[src/rtl/idht16_seq_if.sv]
// ============================================================================
// Module   : idht16_seq_if
// Brief    : Coefficient-in / sample-out handshake bundle for idht16_seq.
// Revision : 1.0 - initial release
// ============================================================================
`default_nettype none

interface idht16_seq_if #(
  parameter int IW = 12,
  parameter int OW = 8
);
  logic                 in_valid;
  logic                 in_ready;
  logic signed [IW-1:0] in_data;
  logic                 out_valid;
  logic                 out_ready;
  logic signed [OW-1:0] out_data;
  logic [3:0]           out_idx;
  logic                 out_last;
  logic                 sat;
  logic                 inexact;

  modport master (
    output in_valid, in_data, out_ready,
    input  in_ready, out_valid, out_data, out_idx, out_last, sat, inexact
  );

  modport slave (
    input  in_valid, in_data, out_ready,
    output in_ready, out_valid, out_data, out_idx, out_last, sat, inexact
  );
endinterface

`default_nettype wire

[src/rtl/idht16_seq.sv]
// ============================================================================
// Module   : idht16_seq
// Brief    : Sequential 16-point inverse Walsh-Hadamard transform (natural order).
// Revision : 1.0 - initial release
// ============================================================================
`default_nettype none

module idht16_seq #(
  parameter int IW = 12,
  parameter int OW = 8
) (
  input  logic        clk,
  input  logic        rst_n,
  input  logic        flush,
  idht16_seq_if.slave bus
);

  localparam int BW = IW + 4;

  localparam logic [1:0] c_LOAD  = 2'd0;
  localparam logic [1:0] c_XFORM = 2'd1;
  localparam logic [1:0] c_DRAIN = 2'd2;

  localparam logic signed [BW-1:0] c_SMAX = BW'((2 ** (OW - 1)) - 1);
  localparam logic signed [BW-1:0] c_SMIN = BW'(-(2 ** (OW - 1)));

  logic [1:0]           r_state;
  logic [3:0]           r_wr_cnt;
  logic [3:0]           r_rd_cnt;
  logic [1:0]           r_stage;
  logic                 r_in_ready;
  logic                 r_sat;
  logic                 r_inexact;
  logic signed [BW-1:0] r_buf [16];

  logic signed [BW-1:0] w_bf [16];
  logic [3:0]           w_stride;
  logic signed [BW-1:0] w_cur;
  logic signed [BW-1:0] w_shift;
  logic signed [BW-1:0] w_sel;
  logic                 w_drain;
  logic                 w_clip;
  logic                 w_frac;
  logic                 w_in_fire;
  logic                 w_out_fire;

  assign w_drain    = (r_state == c_DRAIN);
  assign w_cur      = r_buf[r_rd_cnt];
  assign w_shift    = w_cur >>> 4;
  assign w_clip     = w_drain && ((w_shift > c_SMAX) || (w_shift < c_SMIN));
  assign w_frac     = w_drain && (w_cur[3:0] != 4'd0);
  assign w_in_fire  = (r_state == c_LOAD) && r_in_ready && bus.in_valid;
  assign w_out_fire = w_drain && bus.out_ready;

  // One radix-2 stage: stride 8,4,2,1 for stage 0..3; upper element of each pair takes the difference.
  always_comb begin
    w_stride = 4'd8 >> r_stage;
    for (int j = 0; j < 16; j++) begin
      if ((4'(j) & w_stride) == 4'd0)
        w_bf[j] = r_buf[j] + r_buf[4'(j) | w_stride];
      else
        w_bf[j] = r_buf[4'(j) & ~w_stride] - r_buf[j];
    end
  end

  always_comb begin
    w_sel = w_shift;
    if (w_shift > c_SMAX)
      w_sel = c_SMAX;
    else if (w_shift < c_SMIN)
      w_sel = c_SMIN;
  end

  assign bus.in_ready  = r_in_ready;
  assign bus.out_valid = w_drain;
  assign bus.out_data  = w_drain ? w_sel[OW-1:0] : '0;
  assign bus.out_idx   = r_rd_cnt;
  assign bus.out_last  = w_drain && (r_rd_cnt == 4'hF);
  assign bus.sat       = r_sat | w_clip;
  assign bus.inexact   = r_inexact | w_frac;

  always_ff @(posedge clk or negedge rst_n) begin
    if (!rst_n) begin
      r_state    <= c_LOAD;
      r_wr_cnt   <= 4'd0;
      r_rd_cnt   <= 4'd0;
      r_stage    <= 2'd0;
      r_in_ready <= 1'b0;
      r_sat      <= 1'b0;
      r_inexact  <= 1'b0;
    end else if (flush) begin
      r_state    <= c_LOAD;
      r_wr_cnt   <= 4'd0;
      r_rd_cnt   <= 4'd0;
      r_stage    <= 2'd0;
      r_in_ready <= 1'b1;
      r_sat      <= 1'b0;
      r_inexact  <= 1'b0;
    end else begin
      case (r_state)
        c_LOAD: begin
          r_in_ready <= 1'b1;
          if (w_in_fire) begin
            r_wr_cnt <= r_wr_cnt + 4'd1;
            if (r_wr_cnt == 4'hF) begin
              r_state    <= c_XFORM;
              r_stage    <= 2'd0;
              r_in_ready <= 1'b0;
            end
          end
        end
        c_XFORM: begin
          r_stage <= r_stage + 2'd1;
          if (r_stage == 2'd3)
            r_state <= c_DRAIN;
        end
        c_DRAIN: begin
          if (w_clip) r_sat     <= 1'b1;
          if (w_frac) r_inexact <= 1'b1;
          if (w_out_fire) begin
            r_rd_cnt <= r_rd_cnt + 4'd1;
            if (r_rd_cnt == 4'hF) begin
              r_state    <= c_LOAD;
              r_rd_cnt   <= 4'd0;
              r_wr_cnt   <= 4'd0;
              r_sat      <= 1'b0;
              r_inexact  <= 1'b0;
              r_in_ready <= 1'b1;
            end
          end
        end
        default: begin
          r_state    <= c_LOAD;
          r_wr_cnt   <= 4'd0;
          r_rd_cnt   <= 4'd0;
          r_in_ready <= 1'b1;
        end
      endcase
    end
  end

  // Data buffer carries no reset; its contents are only consumed after a full load.
  always_ff @(posedge clk) begin
    if (!flush) begin
      if (w_in_fire)
        r_buf[r_wr_cnt] <= {{4{bus.in_data[IW-1]}}, bus.in_data};
      else if (r_state == c_XFORM)
        for (int j = 0; j < 16; j++)
          r_buf[j] <= w_bf[j];
    end
  end

endmodule

`default_nettype wire

[src/flat_wrapper.sv]
// flat-port wrapper written by rule: the top's interface ports become plain ports
module idht16_seq_flat 
#(
  parameter int IW = 12,
  parameter int OW = 8
)
  (clk, rst_n, flush, bus_in_valid, bus_in_data, bus_out_ready, bus_in_ready, bus_out_valid, bus_out_data, bus_out_idx, bus_out_last, bus_sat, bus_inexact);
  idht16_seq_if #(.IW(IW), .OW(OW)) bus_i ();
  input  logic clk;
  input  logic rst_n;
  input  logic flush;
  input wire logic [$bits(bus_i.in_valid)-1:0] bus_in_valid;
  input wire logic [$bits(bus_i.in_data)-1:0] bus_in_data;
  input wire logic [$bits(bus_i.out_ready)-1:0] bus_out_ready;
  output wire logic [$bits(bus_i.in_ready)-1:0] bus_in_ready;
  output wire logic [$bits(bus_i.out_valid)-1:0] bus_out_valid;
  output wire logic [$bits(bus_i.out_data)-1:0] bus_out_data;
  output wire logic [$bits(bus_i.out_idx)-1:0] bus_out_idx;
  output wire logic [$bits(bus_i.out_last)-1:0] bus_out_last;
  output wire logic [$bits(bus_i.sat)-1:0] bus_sat;
  output wire logic [$bits(bus_i.inexact)-1:0] bus_inexact;
  assign bus_i.in_valid = bus_in_valid;
  assign bus_i.in_data = bus_in_data;
  assign bus_i.out_ready = bus_out_ready;
  assign bus_in_ready = bus_i.in_ready;
  assign bus_out_valid = bus_i.out_valid;
  assign bus_out_data = bus_i.out_data;
  assign bus_out_idx = bus_i.out_idx;
  assign bus_out_last = bus_i.out_last;
  assign bus_sat = bus_i.sat;
  assign bus_inexact = bus_i.inexact;
  idht16_seq #(.IW(IW), .OW(OW)) u_core (.clk(clk), .rst_n(rst_n), .flush(flush), .bus(bus_i));
endmodule
[config.mk]
export PLATFORM = asap7
export DESIGN_NAME = idht16_seq_flat
export DESIGN_NICKNAME = d
export VERILOG_FILES = /design/src/rtl/idht16_seq_if.sv /design/src/rtl/idht16_seq.sv /design/src/flat_wrapper.sv
export SDC_FILE = /design/constraint.sdc
export NUM_CORES = 2
export LEC_CHECK = 0
export BUFFER_PORTS_ARGS = -buffer_cell BUFx2_ASAP7_75t_R
export CORE_MARGIN = 1
export CORE_UTILIZATION = 55
export CORNER = BC
export CTS_BUF_LIST = BUFx8_ASAP7_75t_R
export DETAILED_ROUTE_END_ITERATION = 8
export PLACE_DENSITY = 0.77
export SLEW_MARGIN = 0
export SYNTH_ARGS = -nofsm -noshare
export SYNTH_HDL_FRONTEND = slang
export SYNTH_SLANG_ARGS = --single-unit
export TNS_END_PERCENT = 30
[constraint.sdc]
# times in ps, capacitances in fF
create_clock -name clk -period 820 [get_ports clk]
set_input_delay 82 -clock clk [delete_from_list [all_inputs] [get_ports clk]]
set_output_delay 82 -clock clk [all_outputs]
set_load 2 [all_outputs]
==> results_tabular.tex <==
\begin{tabular}{lr}
\hline
Metric & Value \\
\hline
\multicolumn{2}{l}{\textbf{Placed design}} \\
\quad Total placed instance area & 750 sq um \\
\quad Setup WS pre-CTS & 272 ps \\
\quad GP Congestion & about 0.7 \\
\quad Number of instances in the placed design & roughly 6800 \\
\quad Final HPWL DP & 19.4 mm \\
\quad Number of port buffers & 33 \\
\multicolumn{2}{l}{\textbf{Detailed routing}} \\
\quad Detailed-routed wire length on M3 & 12.3 mm \\
\quad Initial drt markers & 2458 \\
\quad M4 routed WL & about 4.7 mm \\
\quad DR top layer & M7 \\
\quad Per-cell routed wire length & 3.82 microns \\
\quad Routed length on M2 & approximately 7.6 mm \\
\quad Via density & 10.2 \\
\quad Number of iterations in the first detailed-routing pass & 5 \\
\quad Remaining antenna violation count after routing & 0 \\
\quad Total detailed-routing wirelength & 26.2 mm \\
\quad Total number of vias & 69500 \\
\quad Number of DRC violations after detailed routing & 0 \\
\multicolumn{2}{l}{\textbf{Worst setup path}} \\
\quad Critical register-to-register path endpoint & u\_core.r\_buf[15][14]\$\_DFFE\_PP\_ \\
\quad Startpoint class of the critical path & flop \\
\quad CP Capture Type & primary output \\
\quad Required time reported for the critical path endpoint & 738 ps \\
\quad Cell depth of the worst flop-to-flop path & 15 \\
\quad Register-to-register setup slack & 229 ps \\
\quad Startpoint of the lowest-slack register-to-register path & u\_core.r\_stage[0]\$\_DFFE\_PN0P\_ \\
\quad Maximum fanout along the worst path & 56 \\
\quad Type of the worst setup path & reg -> out \\
\quad Data arrival time at the worst-slack endpoint & 523 ps \\
\multicolumn{2}{l}{\textbf{Synthesis}} \\
\quad Yosys cell types & 51 \\
\quad Portion of the post-synthesis area used by sequential elements & 10.2\% \\
\quad Share of the synthesized area in the top cell type & 10.3\% \\
\quad Post-synthesis sequential element count & 271 \\
\quad Most frequently used cell type in the post-synthesis netlist & AO21x1\_ASAP7\_75t\_R \\
\quad Synth Flop Type & DFFHQNx1\_ASAP7\_75t\_R \\
\quad Gate count of the mapped netlist & 7043 \\
\quad Async S/R FF share, synth & 5.54\% \\
\quad Number of warnings issued by yosys & 1 \\
\quad Synth area leader & XNOR2x2\_ASAP7\_75t\_R \\
\quad Top post-synthesis cells by count & 751 x AO21x1\_ASAP7\_75t\_R, 635 x BUFx2\_ASAP7\_75t\_R, 612 x OA211x2\_ASAP7\_75t\_R \\
\quad Per-instance average area after synthesis & $\sim$0.11 sq um \\
\quad Cells taking the most area after synthesis & XNOR2x2\_ASAP7\_75t\_R 10\%, DFFHQNx1\_ASAP7\_75t\_R 9.5\%, OA211x2\_ASAP7\_75t\_R 9.1\% \\
\quad Syn Std Cell Area & 786 sq um \\
\multicolumn{2}{l}{\textbf{CTS}} \\
\quad Total CTS buffers & 40 \\
\quad TritonCTS sink count & between 200 and 300 \\
\quad Bufs on Longest Clock Path & 3 \\
\quad Level count of the clock H-tree & 2 \\
\quad Number of gates resized after cts & 0 \\
\quad Clock-pin slew of the registers on the worst-case setup and hold paths & 13 ps \\
\quad Clock tree from TritonCTS & done \\
\quad Later-pin clock latency in the skew report & 77 ps \\
\quad CTS root buf & BUFx8\_ASAP7\_75t\_R \\
\quad Post-CTS setup buffer count & 0 \\
\quad CTS Hold Bufs & 0 \\
\multicolumn{2}{l}{\textbf{STA}} \\
\quad Setup TNS after final layout & 0 ps \\
\quad Time the final worst path needs with I/O delays and setup & around 600 ps \\
\quad Largest clock skew in the final design & 6.37 ps \\
\quad Pin slew with the least headroom to its limit & 314 ps \\
\quad Number of setup violations in the final report & 0 \\
\quad Setup repair after global routing missed its margin & false \\
\quad Max Fclk & 1.65 GHz \\
\quad Setup WS post-layout & about 220 ps \\
\quad Hold Worst Slack & 15.8 ps \\
\quad Number of slew-limit violations in the final report & 0 \\
\quad Relative max-transition margin & under 10\% \\
\quad Hold violation count in the final report & 0 \\
\quad Post-route clock period utilization & between 70\% and 80\% \\
\multicolumn{2}{l}{\textbf{Pwr}} \\
\quad Leakage & 0.611 uW \\
\quad Int Power & 1810 uW \\
\quad Worst vdd rail ir drop & roughly 1.8 mV \\
\quad Proportion of power drawn by the clock network & 17.8\% \\
\quad Proportion of power drawn by flip-flops and latches & between 20 and 30\% \\
\quad Power Dens Cells & 3910 nW/um\^{}2 \\
\quad Switching portion of total power & 39.1\% \\
\quad Share of total power in combinational logic & 56.5\% \\
\quad Switch Pwr & 1160 uW \\
\multicolumn{2}{l}{\textbf{Run}} \\
\quad Max cap viols & 0 \\
\multicolumn{2}{l}{\textbf{Global routing}} \\
\quad Maximum number of pins on one net before global-route repair & approximately 170 \\
\quad GR Util All Layers & a little under a fifth \\
\quad Global-route wire length before repair & 36.3 mm \\
\quad Total global routing overflow & 0 \\
\quad Via count of the first global-routing pass & 57100 \\
\multicolumn{2}{l}{\textbf{Min path}} \\
\quad Type of the most critical hold path & in -> async \\
\multicolumn{2}{l}{\textbf{Die}} \\
\quad Floorplan die width & about 40 microns \\
\quad Starting utilization of the core area & 55.5\% \\
\quad Full die area & 1580 sq um \\
\quad Placeable Area & 1420 sq um \\
\quad Placement row count & between 100 and 150 \\
\quad Top Ports & 34 \\
\quad Height of the die & 39.8 microns \\
\multicolumn{2}{l}{\textbf{Status}} \\
\quad Result of the run & finished clean \\
\multicolumn{2}{l}{\textbf{Layout}} \\
\quad Non-filler instance count after layout & just under 7000 \\
\quad Number of nets in the layout & 6513 \\
\quad Antenna Diode Count & 0 \\
\quad Signed area change from the synthesized netlist to the final layout & -3.26\% \\
\quad Share of layout cells above drive strength 1 & 44.8\% \\
\quad Cell area after layout & 760 sq um \\
\hline
\end{tabular}
[cell type report]
type | instances | area (sq um)
Clock buffer | 51 | 8.92
Clock inverter | 22 | 1.14
Fill cell | 7552 | 657
Inverter | 387 | 17.1
Multi-Input combinational cell | 5654 | 633
Sequential cell | 271 | 80.3
Tap cell | 348 | 10.1
Tie cell | 15 | 0.656
Timing Repair Buffer | 95 | 8.88
[worst max-delay path: stages, from the launching register on]
cell	delay [ps]
DFFASRHQNx1_ASAP7_75t_R	51
BUFx6f_ASAP7_75t_R	22
BUFx3_ASAP7_75t_R	65
OA211x2_ASAP7_75t_R	50
OR3x1_ASAP7_75t_R	25
OA211x2_ASAP7_75t_R	28
AO21x1_ASAP7_75t_R	18
AND4x1_ASAP7_75t_R	13
OR2x2_ASAP7_75t_R	28
OA21x2_ASAP7_75t_R	24
OA21x2_ASAP7_75t_R	17
BUFx2_ASAP7_75t_R	15
[power groups by stage]
stage | registers, uW | clock network (uW) | logic [uW]
after global placement | 772 | 0 | 1630
after CTS | 759 | 522 | 1650
after global routing | 766 | 541 | 1710
final | 765 | 529 | 1680
after detailed placement | 773 | 0 | 1650
after floorplan | 607 | 0 | 1650
[cell usage in the layout, fill, tap and decap left out, drive strengths merged, types with 11 or more instances in the layout]
cell	count
AO21	751
OR5	11
DFFASRHQN	15
AOI211	24
AO31	17
XNOR2	518
INV	409
OAI22	37
DFFHQN	256
AO221	92
OA211	612
AO32	94
OAI21	188
NOR2	272
MAJ	140
AND2	375
OA22	43
FA	32
NOR3	21
AND4	21
XOR2	248
AOI21	125
AND3	199
OA21	487
BUF	146
AND5	19
AO211	24
OR4	36
NAND2	569
AO22	90
OR2	239
OA31	23
OR3	250
AOI22	48
TIEHI	15
[per-layer routing]
metal | global-route usage [%] | vias to the layer above
M2 | 41.2 | 37200
M3 | 37.6 | 7629
M7 | 0.312 | -
M4 | 5.97 | 915
M5 | 6.92 | 50
M6 | 0.221 | 12
M1 | - | 23700
[kinds of logic (layout without fill, tap and decap cells)]
group	Yosys count	after routing	synth area share, %
fa+ha+maj	172	172	3.17
flops	271	271	10.2
simple gates	2022	2022	23.0
other cells	1	15	0.00557
compound gates	2694	2694	38.7
xor+xnor	766	766	15.7
buf+inv	1117	555	9.25
[state kept, by name, summed over array words and instances, names as in the netlist]
register	flops
u_core.bus.in_ready	1
u_core.r_state	2
u_core.bus.out_idx	4
u_core.r_stage	2
u_core.r_buf	256
u_core.r_wr_cnt	4
u_core.r_sat	1
u_core.r_inexact	1
[metrics by stage]
stage	total power, uW	utilization (%)
after CTS	2930	53.6
after global routing	3020	53.6
after global placement	2400	52.9
after detailed placement	2420	52.9
after floorplan	2250	-
final	2970	53.6
[how the worst max path moves through the flow]
stage | startpoint | end | slack, ps | depth (start not counted)
2_1_floorplan | u_core.r_stage[1]$_DFFE_PN0P_ | u_core.r_buf[5][15]$_DFFE_PP_ | 225 | 26
3_3_place_gp | u_core.r_stage[0]$_DFFE_PN0P_ | u_core.r_buf[7][10]$_DFFE_PP_ | 279 | 16
3_5_place_dp | u_core.r_stage[0]$_DFFE_PN0P_ | u_core.r_buf[1][14]$_DFFE_PP_ | 272 | 16
4_1_cts | u_core.bus.out_idx[3]$_DFFE_PN0P_ | bus_out_data[0] | 236 | 9
5_1_grt | u_core.r_stage[0]$_DFFE_PN0P_ | u_core.r_buf[15][14]$_DFFE_PP_ | 217 | 15
6_report | u_core.bus.out_idx[0]$_DFFE_PN0P_ | bus_out_data[0] | 215 | 11
Note: power is estimated with default switching activity, not from simulation.
